[config.mk]
export PLATFORM = ihp-sg13g2
export DESIGN_NAME = axi_lite_master_engine_flat
export DESIGN_NICKNAME = d
export VERILOG_FILES = /design/src/rtl/axi_lite_pkg.sv /design/src/rtl/axi_lite_ifc.sv /design/src/rtl/axi_lite_master_engine.sv /design/src/flat_wrapper.sv
export SDC_FILE = /design/constraint.sdc
export NUM_CORES = 1
export LEC_CHECK = 0
export ABC_AREA = 0
export CAP_MARGIN = 25
export CORE_UTILIZATION = 51
export CTS_CLUSTER_DIAMETER = 100
export DETAILED_ROUTE_END_ITERATION = 8
export DONT_BUFFER_PORTS = 1
export PLACE_DENSITY_LB_ADDON = 0.2
export SETUP_SLACK_MARGIN = 0.4
export SYNTH_ARGS = -nofsm -noshare
export SYNTH_HDL_FRONTEND = slang
export SYNTH_SLANG_ARGS = --single-unit
[constraint.sdc]
create_clock -name clk -period 1.6 [get_ports clk]
set_clock_uncertainty 0.1 [all_clocks]
set_input_delay 0.16 -clock clk [delete_from_list [all_inputs] [get_ports clk]]
set_output_delay 0.16 -clock clk [all_outputs]
set_load 0.01 [all_outputs]
[src/rtl/axi_lite_pkg.sv]
// Shared AXI-lite types and default widths for the AXI-lite master engine.
package axi_lite_pkg;

   localparam int AXI_AW_DEFAULT      = 32;
   localparam int AXI_DW_DEFAULT      = 32;
   localparam int AXI_TIMEOUT_DEFAULT = 256;

   typedef enum logic [1:0] {
      OKAY   = 2'b00,
      EXOKAY = 2'b01,
      SLVERR = 2'b10,
      DECERR = 2'b11
   } resp_t;

   typedef enum logic [2:0] {
      IDLE,
      WR_REQ,
      WR_RESP,
      RD_REQ,
      RD_RESP,
      RSP
   } state_t;

endpackage

[src/rtl/axi_lite_ifc.sv]
// AXI-lite bus bundle with master and slave views.
interface axi_lite_ifc #(
   parameter int AW = 32,
   parameter int DW = 32
);

   logic [AW-1:0]   awaddr;
   logic [2:0]      awprot;
   logic            awvalid;
   logic            awready;
   logic [DW-1:0]   wdata;
   logic [DW/8-1:0] wstrb;
   logic            wvalid;
   logic            wready;
   logic [1:0]      bresp;
   logic            bvalid;
   logic            bready;
   logic [AW-1:0]   araddr;
   logic [2:0]      arprot;
   logic            arvalid;
   logic            arready;
   logic [DW-1:0]   rdata;
   logic [1:0]      rresp;
   logic            rvalid;
   logic            rready;

   modport master (
      output awaddr, awprot, awvalid, input awready,
      output wdata, wstrb, wvalid, input wready,
      input bresp, bvalid, output bready,
      output araddr, arprot, arvalid, input arready,
      input rdata, rresp, rvalid, output rready
   );

   modport slave (
      input awaddr, awprot, awvalid, output awready,
      input wdata, wstrb, wvalid, output wready,
      output bresp, bvalid, input bready,
      input araddr, arprot, arvalid, output arready,
      output rdata, rresp, rvalid, input rready
   );

endinterface

[src/rtl/axi_lite_master_engine.sv]
// Single-outstanding AXI-lite initiator: turns one command into one AXI-lite
// write or read, then holds the response until the host consumes it.
module axi_lite_master_engine
   import axi_lite_pkg::*;
#(
   parameter int AW_AXI  = AXI_AW_DEFAULT,
   parameter int DW_AXI  = AXI_DW_DEFAULT,
   parameter int TIMEOUT = AXI_TIMEOUT_DEFAULT
) (
   input  logic                clk,
   input  logic                rst,
   input  logic                cmd_valid,
   output logic                cmd_ready,
   input  logic                cmd_write,
   input  logic [AW_AXI-1:0]   cmd_addr,
   input  logic [DW_AXI-1:0]   cmd_wdata,
   input  logic [DW_AXI/8-1:0] cmd_wstrb,
   input  logic [2:0]          cmd_prot,
   output logic                rsp_valid,
   input  logic                rsp_ready,
   output logic [DW_AXI-1:0]   rsp_rdata,
   output logic [1:0]          rsp_resp,
   output logic                rsp_timeout,
   axi_lite_ifc.master         m_axi
);

   // Counter only needs to reach TIMEOUT-1; it is cleared on every accept.
   localparam int CW = (TIMEOUT > 1) ? $clog2(TIMEOUT) : 1;

   state_t        state;
   logic [CW-1:0] tcnt;
   logic          aw_done;
   logic          w_done;

   logic          aw_hs;
   logic          w_hs;
   logic          b_hs;
   logic          ar_hs;
   logic          r_hs;
   logic          busy;
   logic          expire;
   logic          advance;
   logic          abort;

   assign aw_hs  = m_axi.awvalid & m_axi.awready;
   assign w_hs   = m_axi.wvalid  & m_axi.wready;
   assign b_hs   = m_axi.bvalid  & m_axi.bready;
   assign ar_hs  = m_axi.arvalid & m_axi.arready;
   assign r_hs   = m_axi.rvalid  & m_axi.rready;

   assign cmd_ready = (state == IDLE);
   assign busy      = state inside {WR_REQ, WR_RESP, RD_REQ, RD_RESP};
   assign expire    = (TIMEOUT != 0) && (tcnt == CW'(TIMEOUT - 1));

   // Decide whether the awaited handshake completes this cycle; a completing
   // handshake on the expiry cycle beats the timeout.
   always_comb begin
      // NOTE: default assigned first so every path drives advance and no latch is inferred.
      advance = 1'b0;
      case (state)
         WR_REQ:  advance = (aw_done | aw_hs) & (w_done | w_hs);
         WR_RESP: advance = b_hs;
         RD_REQ:  advance = ar_hs;
         RD_RESP: advance = r_hs;
         default: advance = 1'b0;
      endcase
   end

   assign abort = busy & expire & ~advance;

   // Engine FSM: all AXI and response outputs are registered here.
   always_ff @(posedge clk) begin
      // NOTE: non-blocking assignments so every register updates from pre-edge values.
      if (rst) begin
         state          <= IDLE;
         tcnt           <= '0;
         aw_done        <= 1'b0;
         w_done         <= 1'b0;
         m_axi.awaddr   <= '0;
         m_axi.awprot   <= '0;
         m_axi.awvalid  <= 1'b0;
         m_axi.wdata    <= '0;
         m_axi.wstrb    <= '0;
         m_axi.wvalid   <= 1'b0;
         m_axi.bready   <= 1'b0;
         m_axi.araddr   <= '0;
         m_axi.arprot   <= '0;
         m_axi.arvalid  <= 1'b0;
         m_axi.rready   <= 1'b0;
         rsp_valid      <= 1'b0;
         rsp_rdata      <= '0;
         rsp_resp       <= '0;
         rsp_timeout    <= 1'b0;
      end else begin
         if (busy) begin
            tcnt <= tcnt + 1'b1;
         end

         case (state)
            IDLE: begin
               if (cmd_valid) begin
                  tcnt <= '0;
                  if (cmd_write) begin
                     m_axi.awaddr  <= cmd_addr;
                     m_axi.awprot  <= cmd_prot;
                     m_axi.wdata   <= cmd_wdata;
                     m_axi.wstrb   <= cmd_wstrb;
                     m_axi.awvalid <= 1'b1;
                     m_axi.wvalid  <= 1'b1;
                     aw_done       <= 1'b0;
                     w_done        <= 1'b0;
                     state         <= WR_REQ;
                  end else begin
                     m_axi.araddr  <= cmd_addr;
                     m_axi.arprot  <= cmd_prot;
                     m_axi.arvalid <= 1'b1;
                     state         <= RD_REQ;
                  end
               end
            end

            WR_REQ: begin
               // Address and data channels retire independently.
               if (aw_hs) begin
                  m_axi.awvalid <= 1'b0;
                  aw_done       <= 1'b1;
               end
               if (w_hs) begin
                  m_axi.wvalid <= 1'b0;
                  w_done       <= 1'b1;
               end
               if (advance) begin
                  m_axi.bready <= 1'b1;
                  state        <= WR_RESP;
               end
            end

            WR_RESP: begin
               if (b_hs) begin
                  m_axi.bready <= 1'b0;
                  rsp_rdata    <= '0;
                  rsp_resp     <= m_axi.bresp;
                  rsp_timeout  <= 1'b0;
                  rsp_valid    <= 1'b1;
                  state        <= RSP;
               end
            end

            RD_REQ: begin
               if (ar_hs) begin
                  m_axi.arvalid <= 1'b0;
                  m_axi.rready  <= 1'b1;
                  state         <= RD_RESP;
               end
            end

            RD_RESP: begin
               if (r_hs) begin
                  m_axi.rready <= 1'b0;
                  rsp_rdata    <= m_axi.rdata;
                  rsp_resp     <= m_axi.rresp;
                  rsp_timeout  <= 1'b0;
                  rsp_valid    <= 1'b1;
                  state        <= RSP;
               end
            end

            RSP: begin
               if (rsp_ready) begin
                  rsp_valid <= 1'b0;
                  state     <= IDLE;
               end
            end

            default: state <= IDLE;
         endcase

         // Timeout overrides whatever the state branch scheduled: release the
         // bus and report a slave error flagged as a timeout.
         if (abort) begin
            m_axi.awvalid <= 1'b0;
            m_axi.wvalid  <= 1'b0;
            m_axi.arvalid <= 1'b0;
            m_axi.bready  <= 1'b0;
            m_axi.rready  <= 1'b0;
            rsp_rdata     <= '0;
            rsp_resp      <= SLVERR;
            rsp_timeout   <= 1'b1;
            rsp_valid     <= 1'b1;
            state         <= RSP;
         end
      end
   end

endmodule

[src/flat_wrapper.sv]
// flat-port wrapper written by rule: the top's interface ports become plain ports
module axi_lite_master_engine_flat import axi_lite_pkg::*;
#(
   parameter int AW_AXI  = AXI_AW_DEFAULT,
   parameter int DW_AXI  = AXI_DW_DEFAULT,
   parameter int TIMEOUT = AXI_TIMEOUT_DEFAULT
)
  (clk, rst, cmd_valid, cmd_ready, cmd_write, cmd_addr, cmd_wdata, cmd_wstrb, cmd_prot, rsp_valid, rsp_ready, rsp_rdata, rsp_resp, rsp_timeout, m_axi_awaddr, m_axi_awprot, m_axi_awvalid, m_axi_awready, m_axi_wdata, m_axi_wstrb, m_axi_wvalid, m_axi_wready, m_axi_bresp, m_axi_bvalid, m_axi_bready, m_axi_araddr, m_axi_arprot, m_axi_arvalid, m_axi_arready, m_axi_rdata, m_axi_rresp, m_axi_rvalid, m_axi_rready);
  axi_lite_ifc #(.AW((32)), .DW((32))) m_axi_i ();
  input  logic clk;
  input  logic rst;
  input  logic cmd_valid;
  output logic cmd_ready;
  input  logic cmd_write;
  input  logic [AW_AXI-1:0] cmd_addr;
  input  logic [DW_AXI-1:0] cmd_wdata;
  input  logic [DW_AXI/8-1:0] cmd_wstrb;
  input  logic [2:0] cmd_prot;
  output logic rsp_valid;
  input  logic rsp_ready;
  output logic [DW_AXI-1:0] rsp_rdata;
  output logic [1:0] rsp_resp;
  output logic rsp_timeout;
  output wire logic [$bits(m_axi_i.awaddr)-1:0] m_axi_awaddr;
  output wire logic [$bits(m_axi_i.awprot)-1:0] m_axi_awprot;
  output wire logic [$bits(m_axi_i.awvalid)-1:0] m_axi_awvalid;
  input wire logic [$bits(m_axi_i.awready)-1:0] m_axi_awready;
  output wire logic [$bits(m_axi_i.wdata)-1:0] m_axi_wdata;
  output wire logic [$bits(m_axi_i.wstrb)-1:0] m_axi_wstrb;
  output wire logic [$bits(m_axi_i.wvalid)-1:0] m_axi_wvalid;
  input wire logic [$bits(m_axi_i.wready)-1:0] m_axi_wready;
  input wire logic [$bits(m_axi_i.bresp)-1:0] m_axi_bresp;
  input wire logic [$bits(m_axi_i.bvalid)-1:0] m_axi_bvalid;
  output wire logic [$bits(m_axi_i.bready)-1:0] m_axi_bready;
  output wire logic [$bits(m_axi_i.araddr)-1:0] m_axi_araddr;
  output wire logic [$bits(m_axi_i.arprot)-1:0] m_axi_arprot;
  output wire logic [$bits(m_axi_i.arvalid)-1:0] m_axi_arvalid;
  input wire logic [$bits(m_axi_i.arready)-1:0] m_axi_arready;
  input wire logic [$bits(m_axi_i.rdata)-1:0] m_axi_rdata;
  input wire logic [$bits(m_axi_i.rresp)-1:0] m_axi_rresp;
  input wire logic [$bits(m_axi_i.rvalid)-1:0] m_axi_rvalid;
  output wire logic [$bits(m_axi_i.rready)-1:0] m_axi_rready;
  assign m_axi_awaddr = m_axi_i.awaddr;
  assign m_axi_awprot = m_axi_i.awprot;
  assign m_axi_awvalid = m_axi_i.awvalid;
  assign m_axi_i.awready = m_axi_awready;
  assign m_axi_wdata = m_axi_i.wdata;
  assign m_axi_wstrb = m_axi_i.wstrb;
  assign m_axi_wvalid = m_axi_i.wvalid;
  assign m_axi_i.wready = m_axi_wready;
  assign m_axi_i.bresp = m_axi_bresp;
  assign m_axi_i.bvalid = m_axi_bvalid;
  assign m_axi_bready = m_axi_i.bready;
  assign m_axi_araddr = m_axi_i.araddr;
  assign m_axi_arprot = m_axi_i.arprot;
  assign m_axi_arvalid = m_axi_i.arvalid;
  assign m_axi_i.arready = m_axi_arready;
  assign m_axi_i.rdata = m_axi_rdata;
  assign m_axi_i.rresp = m_axi_rresp;
  assign m_axi_i.rvalid = m_axi_rvalid;
  assign m_axi_rready = m_axi_i.rready;
  axi_lite_master_engine #(.AW_AXI(AW_AXI), .DW_AXI(DW_AXI), .TIMEOUT(TIMEOUT)) u_core (.clk(clk), .rst(rst), .cmd_valid(cmd_valid), .cmd_ready(cmd_ready), .cmd_write(cmd_write), .cmd_addr(cmd_addr), .cmd_wdata(cmd_wdata), .cmd_wstrb(cmd_wstrb), .cmd_prot(cmd_prot), .rsp_valid(rsp_valid), .rsp_ready(rsp_ready), .rsp_rdata(rsp_rdata), .rsp_resp(rsp_resp), .rsp_timeout(rsp_timeout), .m_axi(m_axi_i));
endmodule
### Yosys cells after proc, flatten, opt, wreduce, memory -nomap -nowiden

Index checks and enable logic that the tools add are counted.

* muxes and demuxes: 49
* $lt $le $gt $ge: 0
* equality and inequality tests: 22
* shifts and indexed selects: 0
* $add $sub $neg: 1
* div/mod/pow operators: 0
* bitwise logic cells: 12
* reductions and logical operators: 22
* multipliers: 0

Operator list (count)
* 32-bit 2-to-1 mux: 2
* 32-bit case mux with 2 select lines: 1
* 8-bit 2-to-1 mux: 3
* 3-bit 2-to-1 mux: 7
* 1-bit 2-to-1 mux: 20
* 3-bit case mux with 6 select lines: 1
* 3-bit AND reduction: 6
* 1-bit case mux with 2 select lines: 8
* 4-bit AND reduction: 4
* 2-bit by 1-bit inequality test with 1-bit output, second input constant: 7
* 3-bit by 1-bit inequality test with 1-bit output, second input constant: 4
* 6-bit AND reduction: 2
* 2-bit nonzero test: 5
* 8-bit by 1-bit adder with 8-bit output, second input constant: 1
* 1-bit AND: 8
* 8-bit == test, second input constant: 1
* 2-bit 2-to-1 mux: 4
* 4-bit nonzero test: 2
* 3-bit by 2-bit == test with 1-bit output, second input constant: 2
* 3-bit == test, second input constant: 2
* 2-bit inequality test, second input constant: 3
* 3-bit by 2-bit inequality test with 1-bit output, second input constant: 2
* 1-bit case mux with 4 select lines: 1
* 2-bit case mux with 2 select lines: 1
* 7 further kinds: 9

* logic and storage cells: 127
* output and inout bits: 148
* bits in latches: 0
* register bits after elaboration: 160
* memory bits (writable): 0
* memories kept: 0
* input port bits: 117
* ROM bits: 0

### Logic depth before layout (Yosys ltp)

* depth in word-level cells: 8
* depth in mapped cells: 10
* depth with buffers taken out: 6

### Worst setup path before layout

OpenSTA, ideal clock, no wires.

* path type: register -> register
* start: register u_core.state[0]
* end: register u_core.rsp_rdata[10]
* setup slack: 0.170 ns
* buffers on the path: 5
* arrival time: 1.211 ns
* data required time: 1.381 ns
* period minus slack after synthesis: 1.430 ns
* stages on the path, launching flop included: 11
* setup time: 0.119 ns
* path through: dfrbpq_1 > buf_8 > o21ai_1 > and4_1 > buf_8 > nand4_1 > o21ai_1 > buf_4 > buf_16 > buf_16 > nor2_2

* word-level cells in the longest chain between the ends: 5
* elaborated cells on any way between the ends: 15
* those cells by class: eq/ne (6); mux (2); bitwise (3); reduce/logical (4)

Ends and longest elaborated chain
* from (decl): line axi_lite_master_engine.sv:30 `state_t state;`
* from (signal assigned): line axi_lite_master_engine.sv:75 `state <= IDLE;`
* from (signal assigned): line axi_lite_master_engine.sv:112 `state <= WR_REQ;`
* from (signal assigned): line axi_lite_master_engine.sv:117 `state <= RD_REQ;`
* 3-bit by 1-bit == test with 1-bit output (tied with other cells): line axi_lite_master_engine.sv:52, axi_lite_master_engine.sv:60
* 4-bit nonzero test or 1-bit case mux with 4 select lines (tied branches): line axi_lite_master_engine.sv:52, axi_lite_master_engine.sv:60
* 1-bit AND or 1-bit NOT (tied branches): line axi_lite_master_engine.sv:69 `assign abort = busy & expire & ~advance;`
* 1-bit AND: line axi_lite_master_engine.sv:69
* 2-bit OR reduction (no source line)
* to (signal assigned): line axi_lite_master_engine.sv:160 `rsp_rdata <= m_axi.rdata;`
* to (decl): line axi_lite_master_engine.sv:21 `output logic [DW_AXI-1:0] rsp_rdata,`

Parallel ways exist; a longest one is shown, timed or not.
A chain may end at the register's enable or synchronous reset.

### Worst setup path in the final report

* start: register u_core.state[0]
* end: register u_core.rsp_rdata[6]

The elaborated chain is that of the path after synthesis.

==> impl_metrics.tcl <==
set metrics [dict create \
    cp.depth 8 \
    drv_fanout 1 \
    grt_max_degree 116 \
    die_area_um2 37150 \
    endpoint "u_core.rsp_rdata[6]" \
    cp.required_ns 1.75 \
    slew_headroom_pct 90.57 \
    crit_arrival_ns 1.64 \
    syn_inst 718 \
    cpPeakStageDelay_ns 0.20 \
    crit_path_cell_trace "buf_1, and3_1, a21oi_1, nand4_1, o21ai_1, buf_8, buf_8, nor2_1" \
    critical-path-top-delay-family "buffers and inverters" \
    path_class "reg -> reg" \
    rrSetupSlack_ns 0.11 \
    crit_path_top_delay_cell "dfrbpq_2" \
    path_buf_inv 3 \
    io_buffer_count 0 \
    hpwlAfterDp_mm 22.05 \
    drcViolationCount 0 \
    grt_pass1_wl_mm 50.80 \
    critPathLaunch "u_core.state[0]" \
    cp_max_fo 8 \
    diodes 0 \
    grt_setup_unrepaired "true" \
    wirelength_mm 40.08 \
    n_tap_cell 0 \
    area_delta_synth_final_pct 65.76 \
    finalSetupViolations 0 \
    slew_viol_final 0 \
    violations "negative hold slack, max-fanout violations" \
    layout.nets 1233 \
    core_um2 24400 \
    cap_violations 0 \
    multi_input_area_um2 5590 \
    fp-row-count 41 \
    power_mw 12.71 \
    worst_pin_slew_ns 0.2365 \
    worstSkewPairLatency_ns 0.37 \
    gp_congestion 0.5648 \
    fp.dieW_um 192.7 \
    fin_setup_tns_ns 0 \
    yosysWarnings 1 \
    drt_iter0_drc 554 \
    period_minus_slack_ns 1.489 \
    ios 265 \
    vias 7013 \
    cts_root_buf "buf_8" \
    clock_path_buffers 3 \
    path_clk_slew_ns 0.03 \
    period_share_pct 93.07 \
    p_leak_nw 471.7 \
    ys_ff_latch 160 \
    hold_viol_final 113 \
    die_h_um 192.7 \
    grt_overflow_total 0 \
    start_util_pct 52.01 \
    timing.rr.end "u_core.rsp_rdata[6]" \
    reg2reg_depth 8 \
    avgViaCountPerCell 6.295 \
    tritoncts "built" \
    wire_per_inst_um 35.98 \
    r2r_start "u_core.state[0]" \
    outcome "finished, violations left" \
    synth_cell_types 33 \
    p_per_area_nw_per_um2 604.3 \
    antenna_found_initial 0 \
    grtUsageTotal_pct 12.20 \
    ir_worst_vdd_v 0.01515 \
    min_from "rst" \
    grt_pass1_vias 6565 \
    cts.htree.levels 5 \
    cp-start-kind "flip-flop" \
    crit_path_end_kind "flip-flop" \
    holdPathStages 1 \
    syn-cell-area_um2 12690 \
    fillers 638 \
    cts-buffers-inserted 49 \
    final_antenna_net_count 0 \
    drive_gt1_share_pct 42.55 \
    yosysSeqAreaShare_pct 61.77 \
    cts.sinks 160 \
    syn_avg_cell_area_um2 17.67 \
    holdWs_ns -0.2452 \
    clock.fmax_ghz 0.6715 \
    cp_common_cell "buf_8" \
    first_pass_iters 5 \
    hp-class "in -> reg" \
    area.sequential_um2 7844 \
]
-- registers in the layout, indices dropped and copies added (netlist names), 2 cells and up --
name and cells:
u_core.m_axi.wdata 32, u_core.m_axi.wstrb 4, u_core.state 3, u_core.tcnt 8
u_core.m_axi.awprot 3, u_core.rsp_rdata 32, u_core.m_axi.awaddr 32, u_core.m_axi.araddr 32
u_core.m_axi.arprot 3, u_core.rsp_resp 2
-- layer usage --
| layer | vias up | GRT usage, % | wire [µm] |
|---|---|---|---|
| Metal2 | 3435 | 33.59 | 22230 |
| Metal1 | 3171 | - | - |
| Metal5 | - | 0 | 47 |
| Metal4 | 17 | 0.7672 | 3212 |
| Metal3 | 390 | 16.37 | 14590 |
-- worst min path at each step --
stage                             endpoint  slack, ns
finish              u_core.m_axi.wdata[17]      -0.25
CTS                 u_core.m_axi.wdata[17]      -0.26
floorplan                   u_core.aw_done       0.16
detailed placement  u_core.m_axi.wdata[20]       0.16
global placement     u_core.m_axi.wdata[5]       0.15
global route        u_core.m_axi.wdata[17]      -0.21
-- power breakdown --
part	internal, mW	switching, mW
combinational	1.33	0.976
sequential	5.80	0.234
clock	2.96	1.40
-- layout make-up --
class                   count  share of cell area, %
clock buffers              49                  7.151
flip-flops and latches    160                  37.29
inverters                   7                 0.2415
repair buffers            244                  23.22
tie cells                 160                  5.521
multi-input cells         494                  26.58
-- cells by family (layout without fill, tap and decap cells) --
| group | count (synthesis) | after routing | share of synthesized area [%] |
|---|---|---|---|
| simple gates | 316 | 316 | 19.28 |
| mux | 3 | 3 | 0.4290 |
| flops | 160 | 160 | 61.77 |
| xor+xnor | 8 | 8 | 0.9152 |
| other cells | 1 | 160 | 0.05720 |
| compound gates | 167 | 167 | 12.63 |
| buf+inv | 63 | 300 | 4.919 |
-- cell usage in the layout, fill, tap and decap left out, drive strengths merged --
cell         count
mux2             3
a21o             1
buf            180
a21oi          118
nor2b            6
nand2          225
nor3             8
o21ai            9
nor2            51
or2              4
nand4            4
dlygate4sd3    113
and2             4
tiehi          160
or3              1
a221oi           4
a22oi           35
or4              1
and3             4
nand3            3
xnor2            3
dfrbpq         160
xor2             5
nand3b           1
inv              7
and4             1
nand2b           2
nor4             1
-- Yosys cell counts, drive strengths merged --
| cell | count | share of area (%) |
|---|---|---|
| and3 | 4 | 0.40 |
| inv | 7 | 0.30 |
| o21ai | 9 | 0.64 |
| nand3 | 3 | 0.21 |
| nor2 | 51 | 3.1 |
| nor3 | 8 | 0.57 |
| nor4 | 1 | 0.086 |
| a21o | 1 | 0.10 |
| nor2b | 6 | 0.49 |
| or2 | 4 | 0.29 |
| nand2 | 225 | 13 |
| tiehi | 1 | 0.057 |
| dfrbpq | 160 | 62 |
| or3 | 1 | 0.11 |
| xnor2 | 3 | 0.34 |
| a221oi | 4 | 0.46 |
| nand2b | 2 | 0.14 |
| xor2 | 5 | 0.57 |
| and2 | 4 | 0.29 |
| and4 | 1 | 0.11 |
| a21oi | 118 | 8.4 |
| nand4 | 4 | 0.34 |
| nand3b | 1 | 0.10 |
| a22oi | 35 | 3.0 |
| buf | 56 | 4.6 |
| mux2 | 3 | 0.43 |
| or4 | 1 | 0.11 |
-- worst register-to-register path: cells and delay by family (launching register included) --
kind                   cells  stage delay, ns
buffers and inverters      3            0.38
DFF                        1            0.20
AOI/OAI and AO/OA          2            0.31
and+or+nand+nor            3            0.37
-- per-stage QoR --
stage / area (µm²) / hold slack [ns] / setup WS (ns) / utilization (%) / instances
finish: 21030 / -0.2452 / 0.1108 / 86.21 / 1114
CTS: 19730 / -0.2612 / 0.1953 / 80.87 / 1092
detailed placement: 13980 / 0.1611 / 0.03317 / 57.28 / 891
floorplan: 13950 / 0.1644 / 0.2106 / - / 877
global placement: 13980 / 0.1519 / 0.09868 / 57.28 / 891
global route: 21030 / -0.2099 / 0.04840 / 86.21 / 1114
-- what timing repair did --
item                                   CTS  global route
endpoints found under the hold margin  160           113
pin swaps                              128           106
hold buffers                           104             9
setup endpoints to repair              154           161
setup buffers                           48            13
gates resized for setup                335           166
(Power assumes the default switching activity.)
